==> config.mk <==
export PLATFORM = asap7
export DESIGN_NAME = multi_pulse_counter
export DESIGN_NICKNAME = d
export VERILOG_FILES = /design/src/rtl/multi_pulse_counter.sv
export SDC_FILE = /design/constraint.sdc
export NUM_CORES = 1
export LEC_CHECK = 0
export ABC_AREA = 1
export BUFFER_PORTS_ARGS = -buffer_cell BUFx4_ASAP7_75t_R
export CORE_ASPECT_RATIO = 1.75
export CORE_UTILIZATION = 30
export CORNER = WC
export DETAILED_ROUTE_END_ITERATION = 12
export GPL_TIMING_DRIVEN = 0
export PLACE_DENSITY_LB_ADDON = 0.12
export SKIP_LAST_GASP = 1
export SYNTH_ARGS = -nofsm -noshare
export SYNTH_HDL_FRONTEND = slang
export SYNTH_SLANG_ARGS = --single-unit
==> constraint.sdc <==
# times in ps, capacitances in fF
create_clock -name clk -period 445 [get_ports clk]
set_input_delay 22.25 -clock clk [delete_from_list [all_inputs] [get_ports clk]]
set_output_delay 22.25 -clock clk [all_outputs]
set_load 0.5 [all_outputs]
==> src/rtl/multi_pulse_counter.sv <==
// rtl/multi_pulse_counter.sv - multi-channel toggle-event counter with CDC sync, overflow flags and snapshot
// Toggle inputs are synchronized per channel; edges after the INIT settle window are counted.
module multi_pulse_counter #(
  parameter int NCH         = 4,
  parameter int CW          = 16,
  parameter int SYNC_STAGES = 2,
  parameter int SATURATE    = 0
) (
  input  logic                clk,
  input  logic                rst_n,
  input  logic [NCH-1:0]      pulse_tgl,
  input  logic [NCH-1:0]      clr,
  input  logic                snap,
  output logic [NCH*CW-1:0]   cnt,
  output logic [NCH*CW-1:0]   snap_cnt,
  output logic                snap_vld,
  output logic [NCH-1:0]      evt,
  output logic [NCH-1:0]      ovf
);

  typedef enum logic {ST_INIT, ST_RUN} state_t;

  localparam logic [2:0] INIT_LAST = 3'(SYNC_STAGES);

  state_t          state_q, state_d;
  logic [2:0]      init_cnt_q, init_cnt_d;

  logic [NCH-1:0]  sync_q [SYNC_STAGES];
  logic [NCH-1:0]  hist_q;
  logic [NCH-1:0]  event_det;

  logic [NCH*CW-1:0] cnt_d;
  logic [NCH-1:0]    ovf_d;

  // FSM: INIT holds for SYNC_STAGES+1 cycles so the history flops absorb the reset-release level.
  always_ff @(posedge clk or negedge rst_n) begin
    if (!rst_n) begin
      state_q    <= ST_INIT;
      init_cnt_q <= '0;
    end else begin
      state_q    <= state_d;
      init_cnt_q <= init_cnt_d;
    end
  end

  always_comb begin
    state_d    = state_q;
    init_cnt_d = init_cnt_q;
    case (state_q)
      ST_INIT: begin
        if (init_cnt_q == INIT_LAST) begin
          state_d = ST_RUN;
        end else begin
          init_cnt_d = init_cnt_q + 3'd1;
        end
      end
      ST_RUN: begin
        state_d = ST_RUN;
      end
      default: begin
        state_d = ST_INIT;
      end
    endcase
  end

  always_ff @(posedge clk or negedge rst_n) begin
    if (!rst_n) begin
      for (int s = 0; s < SYNC_STAGES; s++) begin
        sync_q[s] <= '0;
      end
      hist_q <= '0;
    end else begin
      sync_q[0] <= pulse_tgl;
      for (int s = 1; s < SYNC_STAGES; s++) begin
        sync_q[s] <= sync_q[s-1];
      end
      hist_q <= sync_q[SYNC_STAGES-1];
    end
  end

  assign event_det = (sync_q[SYNC_STAGES-1] ^ hist_q) & {NCH{state_q == ST_RUN}};

  // A clear coinciding with an event restarts the count at 1 so the event is kept.
  always_comb begin
    cnt_d = cnt;
    ovf_d = ovf;
    for (int i = 0; i < NCH; i++) begin
      if (clr[i]) begin
        cnt_d[i*CW +: CW] = CW'(event_det[i]);
        ovf_d[i]          = 1'b0;
      end else if (event_det[i]) begin
        if (cnt[i*CW +: CW] == {CW{1'b1}}) begin
          ovf_d[i] = 1'b1;
          if (SATURATE == 0) begin
            cnt_d[i*CW +: CW] = '0;
          end
        end else begin
          cnt_d[i*CW +: CW] = cnt[i*CW +: CW] + CW'(1);
        end
      end
    end
  end

  always_ff @(posedge clk or negedge rst_n) begin
    if (!rst_n) begin
      cnt      <= '0;
      ovf      <= '0;
      evt      <= '0;
      snap_cnt <= '0;
      snap_vld <= 1'b0;
    end else begin
      cnt      <= cnt_d;
      ovf      <= ovf_d;
      evt      <= event_det;
      snap_vld <= snap;
      if (snap) begin
        snap_cnt <= cnt;
      end
    end
  end

endmodule

==> flow_summary.toml, run 1 <==
[status]
status = "complete, no violations"

[logic_synthesis]
synth_cells = 829
synth-seq-cells = 153
yosysMostFrequentCell = "INVx1"
synth-main-ff-cell = "DFFASRHQNx1"
ys_top_cells_by_count = "INVx1, DFFASRHQNx1, NOR2x1, AO21x1, NAND2x1"
yosys_warnings = 1
seq_area_frac_synth_pct = 49.64
synth_top_area_share_pct = 49.64
avgSynthCellArea_um2 = 0.1409
synthDistinctLibCells = 32
yosys.area.top_type = "DFFASRHQNx1"
ys_async_sr_fraction_pct = 100.0
yosys-top-cells-area = "DFFASRHQNx1, NOR2x1, INVx1, AO21x1, NAND2x1"
synth_area_um2 = 116.8

[critical_path]
slowest_stage = "DFFASRHQNx1"
cp_num_cells = 7
cp_num_buf_inv = 0
r2r_end = "cnt[41]"
reg2reg_from = "cnt[34]"
startpoint = "cnt[34]"
crit_end = "cnt[41]"
path_cells = "NOR2x1 > NAND2x2 > NOR2x1 > NAND2x1 > NOR2x1 > AND2x2 > NOR2x2"
r2r_setup_slack_ps = 58
critPathKind = "register to register"
crit_arrival_ps = 465
reg2reg_depth = 7
max_stage_delay_ps = 111
critPathMaxFanout = 5
cp.required_ps = 523
setup.worst_path.end_class = "register"
crit_family = "simple AND/OR/NAND/NOR gates"
cp-start-kind = "register"
crit_top_cell = "NOR2x1"

[placement]
place_area_um2 = 144.6
hpwl_um = 2023
gp_congestion = 0.5561
dp.cells = 1318
io_buffers = 143

[final_layout]
stdcell_count = 1384
antenna_cells = 0
drive_gt1_share_pct = 27.27
nNetsFinal = 1191
areaGrowthSynthToFinish_pct = 31.86
final_area_um2 = 154.1

[route]
routed_wl_um = 2730
dr.pass1.iters = 3
drt-initial-drc-count = 104
wl_m2_um = 1034
vias_per_cell = 5.740
m4WireLength_um = 164
vias = 7944
drc = 0
wl_m3_um = 1464
wire_per_inst_um = 1.973
ant_nets = 0

[floorplan]
die_area_um2 = 475.5
core_um2 = 384.9
num_rows = 96
initial_core_util_pct = 30.35
die_x_um = 16.92
ios = 148
chipHeight_um = 28.11

[timing]
final.setup_skew_ps = 9.752
setup_violations = 0
fin_crit_ps = 387.2
slew-limit-headroom_pct = 28.20
period_share_pct = 87.00
max_freq_ghz = 2.583
rsz0062_at_grt = "no"
finalHoldViolCount = 0
worst_pin_slew_ps = 229.8
maxSlewViolCount = 0
fin_setup_tns_ps = 0

[global_route]
first_global_vias = 7595
overflow = 0
grt_use_total_pct = 7.138
grt_pass1_wl_um = 4236
grt_max_degree = 64

[cts]
h-tree-depth = 4
cts_hold_buf = 35
ctsResizeCount = 0
clockBufferDepth = 2
numCtsBuffers = 17
clock_sinks = 153
path_clk_slew_ps = 20
root_buffer = "BUFx8"
postCtsSetupBuffers = 0
cts_tree = "done"
clk_latency_ps = 116

[power]
clockPowerShare_pct = 57.1
ir_drop_mv = 2.445
power.internal_mw = 0.4727
combinationalPowerShare_pct = 11.6
leakage_nw = 1836
p_sw_mw = 0.1888
cellPowerDensity_mw_per_mm2 = 4306
swShare_pct = 28.46
sequentialPowerShare_pct = 31.4

[job]
drv_cap = 0

[hold_path]
hp-class = "primary input to asynchronous set/reset pin"
registers in the layout, summed over array words and instances (netlist names):
register    count
cnt            64
snap_cnt       64
state_q         1
snap_vld        1
evt             4
ovf             4
init_cnt_q      3
hist_q          4
sync_q          8
metal layers:
| layer | GRT usage [%] | vias to the layer above | part of all wire, % |
|---|---|---|---|
| M1 | - | 3071 | - |
| M2 | 14.91 | 4499 | 38 |
| M3 | 15.52 | 304 | 54 |
| M4 | 2.256 | 70 | 6.0 |
| M5 | 1.954 | 0 | 2.4 |
| M6 | 0 | 0 | 0 |
| M7 | 0 | - | 0 |
tightest hold or removal path, stage by stage:
cell	delay, ps
BUFx2	20
BUFx8	29
BUFx2	97
power by group through the flow:
stage               Clock, mW  Combinational (mW)  Sequential (mW)
floorplan                   0              0.0450            0.211
global placement            0              0.0715            0.212
detailed placement          0              0.0739            0.212
CTS                     0.387              0.0782            0.208
global route            0.397              0.0823            0.209
finish                  0.378              0.0768            0.208
cells in the final DEF (no fill, tap or decap):
cell,netlist,final
NAND3x1,26,26
AND3x1,22,22
AO31x2,1,1
INVx1,161,161
AND2x2,29,29
XOR2x2,3,3
AND2x4,1,1
NOR3x1,9,9
BUFx8,1,7
AOI21x1,30,30
BUFx16f,0,16
BUFx2,21,59
AO21x1,79,79
INVx2,5,5
INVx4,3,4
BUFx10,0,1
BUFx24,0,2
AND3x2,2,2
NOR2x2,16,16
AND4x1,1,1
DFFASRHQNx1,153,153
BUFx4,0,142
BUFx6f,1,1
NAND2x2,8,8
OR3x1,1,1
OAI21x1,28,28
OR2x2,5,5
OR2x6,1,1
TIEHIx1,1,153
AOI221x1,2,2
AOI211x1,2,2
INVx3,3,8
BUFx12f,2,2
OA21x2,12,12
NOR2x1,144,144
NAND2x1,56,56
worst min-delay path by stage:
stage	startpoint	to	slack, ps	depth (start not counted)
finish	rst_n	cnt[49]	0.8	3
global route	rst_n	cnt[49]	4	3
CTS	clr[3]	cnt[48]	3	4
detailed placement	rst_n	cnt[49]	35	1
global placement	pulse_tgl[3]	sync_q[7]	41	1
floorplan	rst_n	cnt[0]	-6	0
through the flow:
stage / util, % / hold WS (ps) / setup WS, ps / power [mW]
2_1_floorplan: - / -5.998 / 90.50 / 0.2563
3_3_place_gp: 37.33 / 40.95 / 62.01 / 0.2835
3_5_place_dp: 37.57 / 35.29 / 59.55 / 0.2858
4_1_cts: 40.02 / 2.663 / 53.56 / 0.6728
5_1_grt: 40.02 / 4.304 / 45.70 / 0.6878
6_report: 40.02 / 0.8002 / 57.84 / 0.6633
final cells by class:
| class | count | area [um2] |
|---|---|---|
| plain buffers | 25 | 2.377 |
| clock buffers | 25 | 6.430 |
| multi-input cells | 478 | 48.60 |
| clock inverters | 6 | 0.4520 |
| repair buffers | 180 | 18.09 |
| tie cells | 153 | 6.692 |
| well taps | 192 | 5.599 |
| flip-flops and latches | 153 | 58.00 |
| inverters | 172 | 7.815 |
| fillers | 2027 | 230.9 |
kinds of logic (layout without fill, tap and decap cells):
| group | Yosys count | after routing | synth area share, % |
|---|---|---|---|
| simple gates | 321 | 321 | 27.58 |
| compound gates | 154 | 154 | 13.60 |
| buf+inv | 197 | 408 | 8.723 |
| other cells | 1 | 153 | 0.03744 |
| xor+xnor | 3 | 3 | 0.4118 |
| flops | 153 | 153 | 49.64 |
(Power assumes the default switching activity.)
==> run 2, diff against run 1 <==
Settings changed: CELL_PAD_IN_SITES_DETAIL_PLACEMENT set to 1, CELL_PAD_IN_SITES_GLOBAL_PLACEMENT set to 2.
==> run 2 against run 1 <==
Fmax down 0.79%; final cell count up 0.29%; clock power up 4%; global-route usage up 0.22 points; sequential cell count unchanged; die area unchanged; worst setup slack worse by 3.1 ps.
==> flow_summary.toml, run 2 (same netlist as run 1, synthesis figures left out) <==
[floorplan]
ios = 148
core_um2 = 384.9
initial_core_util_pct = 30.35
num_rows = 96
die_x_um = 16.92
die_area_um2 = 475.5
chipHeight_um = 28.11

[timing]
setup_violations = 0
period_share_pct = 87.69
layout_setup_ws_ps = 54.76
max_freq_ghz = 2.563
worst_pin_slew_ps = 255.4
rsz0062_at_grt = "no"
fin_setup_tns_ps = 0
slew-limit-headroom_pct = 20.18
finalHoldViolCount = 0
maxSlewViolCount = 0
fin_crit_ps = 390.2
final.setup_skew_ps = 11.46
holdWs_ps = 6.944

[cts]
ctsResizeCount = 0
h-tree-depth = 4
root_buffer = "BUFx8"
clk_latency_ps = 118
path_clk_slew_ps = 20
cts_tree = "done"
numCtsBuffers = 17
clockBufferDepth = 2
clock_sinks = 153

[power]
power.internal_mw = 0.4719
clockPowerShare_pct = 57.9
combinationalPowerShare_pct = 11.4
cellPowerDensity_mw_per_mm2 = 4382
power_mw = 0.6772
leakage_nw = 1847
sequentialPowerShare_pct = 30.7
swShare_pct = 30.05
ir_drop_mv = 2.354
p_sw_mw = 0.2035

[critical_path]
path_cells = "NOR2x2 > NAND2x1 > INVx1 > NAND2x2 > NOR2x1 > AND2x2 > NOR2x2"
critPathMaxFanout = 4
cp.required_ps = 526
max_stage_delay_ps = 113
critPathKind = "register to register"
setup.worst_path.end_class = "register"
crit_top_cell = "NOR2x2"
cp-start-kind = "register"
slowest_stage = "DFFASRHQNx1"
crit_arrival_ps = 471

[route]
vias = 7953
routed_wl_um = 2790
wire_per_inst_um = 2.010
drc = 0
vias_per_cell = 5.730
dr.pass1.iters = 3
ant_nets = 0
drt-initial-drc-count = 90

[final_layout]
nNetsFinal = 1194
final_cell_mix = "INVx1, DFFASRHQNx1, TIEHIx1"
antenna_cells = 0
finish.utilization_pct = 40.15
stdcell_count = 1388
areaGrowthSynthToFinish_pct = 32.28
final_area_um2 = 154.5
largest_registers = "cnt: 64 flops, snap_cnt: 64 flops, sync_q: 8 flops"
fillCellCount = 2385
mostFrequentLayoutCell = "INVx1"
drive_gt1_share_pct = 27.51

[placement]
io_buffers = 143
hpwl_um = 2104
pre_cts_ws_ps = 57.55
place_area_um2 = 144.6
gp_congestion = 0.5387
dp.cells = 1318

[hold_path]
hp-class = "primary input to register"

[global_route]
grt_pass1_wl_um = 4372
first_global_vias = 7974
overflow = 0
grt_use_total_pct = 7.356
grt_max_degree = 64

[job]
drv_cap = 0

[status]
status = "complete, no violations"
## run 2: cell count changes in the layout (fill, tap and decap cells not counted)
cell    change
INVx6       +5
BUFx8       -2
INVx4       +2
INVx5       +1
BUFx2       +1
INVx3       -4
BUFx10      +1
## run 2: path summary, 6_finish.rpt
path	to	depth (start not counted)	slack (ps)	from
setup / recovery	cnt[60]	7	55	cnt[56]
hold / removal	snap_vld	4	7	snap
setup reg to reg	cnt[60]	7	55	cnt[56]
hold reg to reg	sync_q[1]	1	61	sync_q[5]
max in group asynchronous	snap_cnt[10]	5	309	rst_n
min in group asynchronous	cnt[13]	5	9	rst_n
## run 2: repair_timing
item / CTS / global route
hold endpoints to repair: 188 / 1
hold buffers: 37 / 1
setup buffers: 0 / 0
## run 2: power groups by stage
stage	combinational, mW	sequential (mW)	clock, mW
floorplan	0.0450	0.211	0
global placement	0.0719	0.212	0
detailed placement	0.0742	0.212	0
CTS	0.0786	0.208	0.400
global route	0.0830	0.208	0.409
finish	0.0772	0.208	0.392
## run 2: layer usage
metal / part of all wire (%) / up-vias / wire (um) / track usage, %
M1: - / 3078 / - / -
M2: 37 / 4536 / 1020 / 14.65
M3: 54 / 261 / 1509 / 16.35
M4: 6.7 / 78 / 187 / 2.554
M5: 2.6 / 0 / 72 / 2.070
M6: 0 / 0 / 0 / 0
M7: 0 / - / 0 / 0
## run 2: layout make-up
cell class | instances | area [um2] | share of cell area (%)
inverter | 172 | 7.815 | 5.057
timing repair buffer | 183 | 18.31 | 11.85
tap | 192 | 5.599 | 3.623
sequential | 153 | 58.00 | 37.53
tie | 153 | 6.692 | 4.330
clock buffer | 22 | 6.138 | 3.972
multi-input combinational | 478 | 48.60 | 31.44
buffer | 25 | 2.377 | 1.538
clock inverter | 10 | 1.021 | 0.6604
## run 2: worst max-delay path: cells and delay by family, from the launching register on
| family | cells | cell delay, ps |
|---|---|---|
| buf+inv | 1 | 34 |
| flops | 1 | 113 |
| simple gates | 6 | 206 |
==> run 3, diff against run 2 <==
Settings changed: RECOVER_POWER set to 100.
==> run 3 against run 2 <==
The run now ends with max-slew violations unresolved; clock skew shrank 0.11 ps; combinational power decreased by 3.1%; die area unchanged; hold slack better by 0.15 ps; wire length grew 0.36%; worst setup slack worse by 11 ps; largest power group unchanged.
==> flow_summary.toml, run 3 (same netlist as run 1, synthesis figures left out) <==
[status]
status = "finished, violations left"
violations = "max-slew violations"

[global_route]
overflow = 0
first_global_vias = 7974
grt_use_total_pct = 7.356
grt_pass1_wl_um = 4372
grt_max_degree = 64

[final_layout]
final_area_um2 = 153.2
drive_gt1_share_pct = 26.59
areaGrowthSynthToFinish_pct = 31.10
nNetsFinal = 1194
final_cell_mix = "INVx1, DFFASRHQNx1, TIEHIx1"
largest_registers = "cnt: 64 flops, snap_cnt: 64 flops, sync_q: 8 flops"
mostFrequentLayoutCell = "INVx1"
antenna_cells = 0

[placement]
io_buffers = 143
hpwl_um = 2104
place_area_um2 = 144.6
gp_congestion = 0.5387

[job]
drv_cap = 0

[cts]
path_clk_slew_ps = 19
cts_tree = "done"
clockBufferDepth = 2
numCtsBuffers = 17
clock_sinks = 153
h-tree-depth = 4
root_buffer = "BUFx8"
ctsResizeCount = 0
clk_latency_ps = 118

[floorplan]
ios = 148
num_rows = 96
initial_core_util_pct = 30.35
core_um2 = 384.9
chipHeight_um = 28.11
die_area_um2 = 475.5
die_x_um = 16.92

[timing]
period_share_pct = 90.20
finalHoldViolCount = 0
fin_crit_ps = 401.4
rsz0062_at_grt = "no"
final.setup_skew_ps = 11.34
fin_setup_tns_ps = 0
maxSlewViolCount = 121
holdWs_ps = 7.090
worst_pin_slew_ps = 461.7
max_freq_ghz = 2.491
setup_violations = 0
slew-limit-headroom_pct = -44.28

[critical_path]
crit_arrival_ps = 484
cp.required_ps = 527
critPathKind = "register to register"
critPathMaxFanout = 6
cp-start-kind = "register"
setup.worst_path.end_class = "register"

[power]
ir_drop_mv = 2.324
clockPowerShare_pct = 58.1
cellPowerDensity_mw_per_mm2 = 4408
leakage_nw = 1809
power_mw = 0.6752
swShare_pct = 30.12
combinationalPowerShare_pct = 11.1
p_sw_mw = 0.2034
power.internal_mw = 0.4700
sequentialPowerShare_pct = 30.8

[route]
routed_wl_um = 2800
m4WireLength_um = 189
wl_m2_um = 1014
ant_nets = 0
wire_per_inst_um = 2.017
vias_per_cell = 5.736
wl_m3_um = 1524
vias = 7961
dr.pass1.iters = 3
drt-initial-drc-count = 101
drc = 0

[hold_path]
hp-class = "primary input to register"
[run 3: cell types whose count changed in the layout (fill, tap and decap cells not counted), moves of 2 or more]
cell / previous run / this run
NOR2x2: 16 / 13
NAND2x2: 8 / 6
NAND2x1: 56 / 58
BUFx2: 60 / 64
NOR2x1: 144 / 147
INVx1: 161 / 167
BUFx24: 2 / 0
INVx2: 5 / 0
[run 3: timing repair]
action                    4_1_cts  5_1_grt
hold buffers                   37        1
setup buffers                   0        0
hold endpoints to repair      188        1
[run 3: power groups by stage]
stage | Combinational [mW] | Sequential (mW) | Clock (mW)
floorplan | 0.0450 | 0.211 | 0
global placement | 0.0719 | 0.212 | 0
detailed placement | 0.0742 | 0.212 | 0
CTS | 0.0786 | 0.208 | 0.400
global route | 0.0805 | 0.208 | 0.409
finish | 0.0748 | 0.208 | 0.392
[run 3: critical path, cell delays in order, from the launching register on]
cell	delay, ps
DFFASRHQNx1	79
BUFx2	52
AOI21x1	37
AOI21x1	77
INVx4	35
NAND3x1	38
OAI21x1	28
NOR2x2	18
[run 3: cell type report]
cell class | instances | area, um2
fillers | 2392 | 231.7
flip-flops and latches | 153 | 58.00
multi-input cells | 478 | 48.22
repair buffers | 183 | 17.48
inverters | 172 | 7.713
tie cells | 153 | 6.692
clock buffers | 22 | 6.138
well taps | 192 | 5.599
plain buffers | 25 | 2.304
clock inverters | 10 | 1.021
[run 3: final timing paths]
path	start	endpoint	slack [ps]	cells past startpoint
setup / recovery	state_q	cnt[62]	44	7
hold / removal	snap	snap_vld	7	4
setup reg to reg	state_q	cnt[62]	44	7
hold reg to reg	sync_q[5]	sync_q[1]	61	1
max in group asynchronous	rst_n	snap_cnt[48]	222	5
min in group asynchronous	rst_n	snap_cnt[22]	53	5
[run 3: metal layers]
metal  GRT usage [%]  part of all wire [%]  vias up
M1                 -                     -     3078
M2             14.65                    36     4533
M3             16.35                    54      272
M4             2.554                   6.8       78
M5             2.070                   2.6        0
M6                 0                     0        0
M7                 0                     0        -
[run 3: stage by stage]
| step | setup WS, ps | util [%] | cells |
|---|---|---|---|
| 2_1_floorplan | 90.50 | - | 981 |
| 3_3_place_gp | 60.33 | 37.33 | 1316 |
| 3_5_place_dp | 57.55 | 37.57 | 1318 |
| 4_1_cts | 52.21 | 40.13 | 1387 |
| 5_1_grt | 22.58 | 39.79 | 1388 |
| 6_report | 43.59 | 39.79 | 1388 |
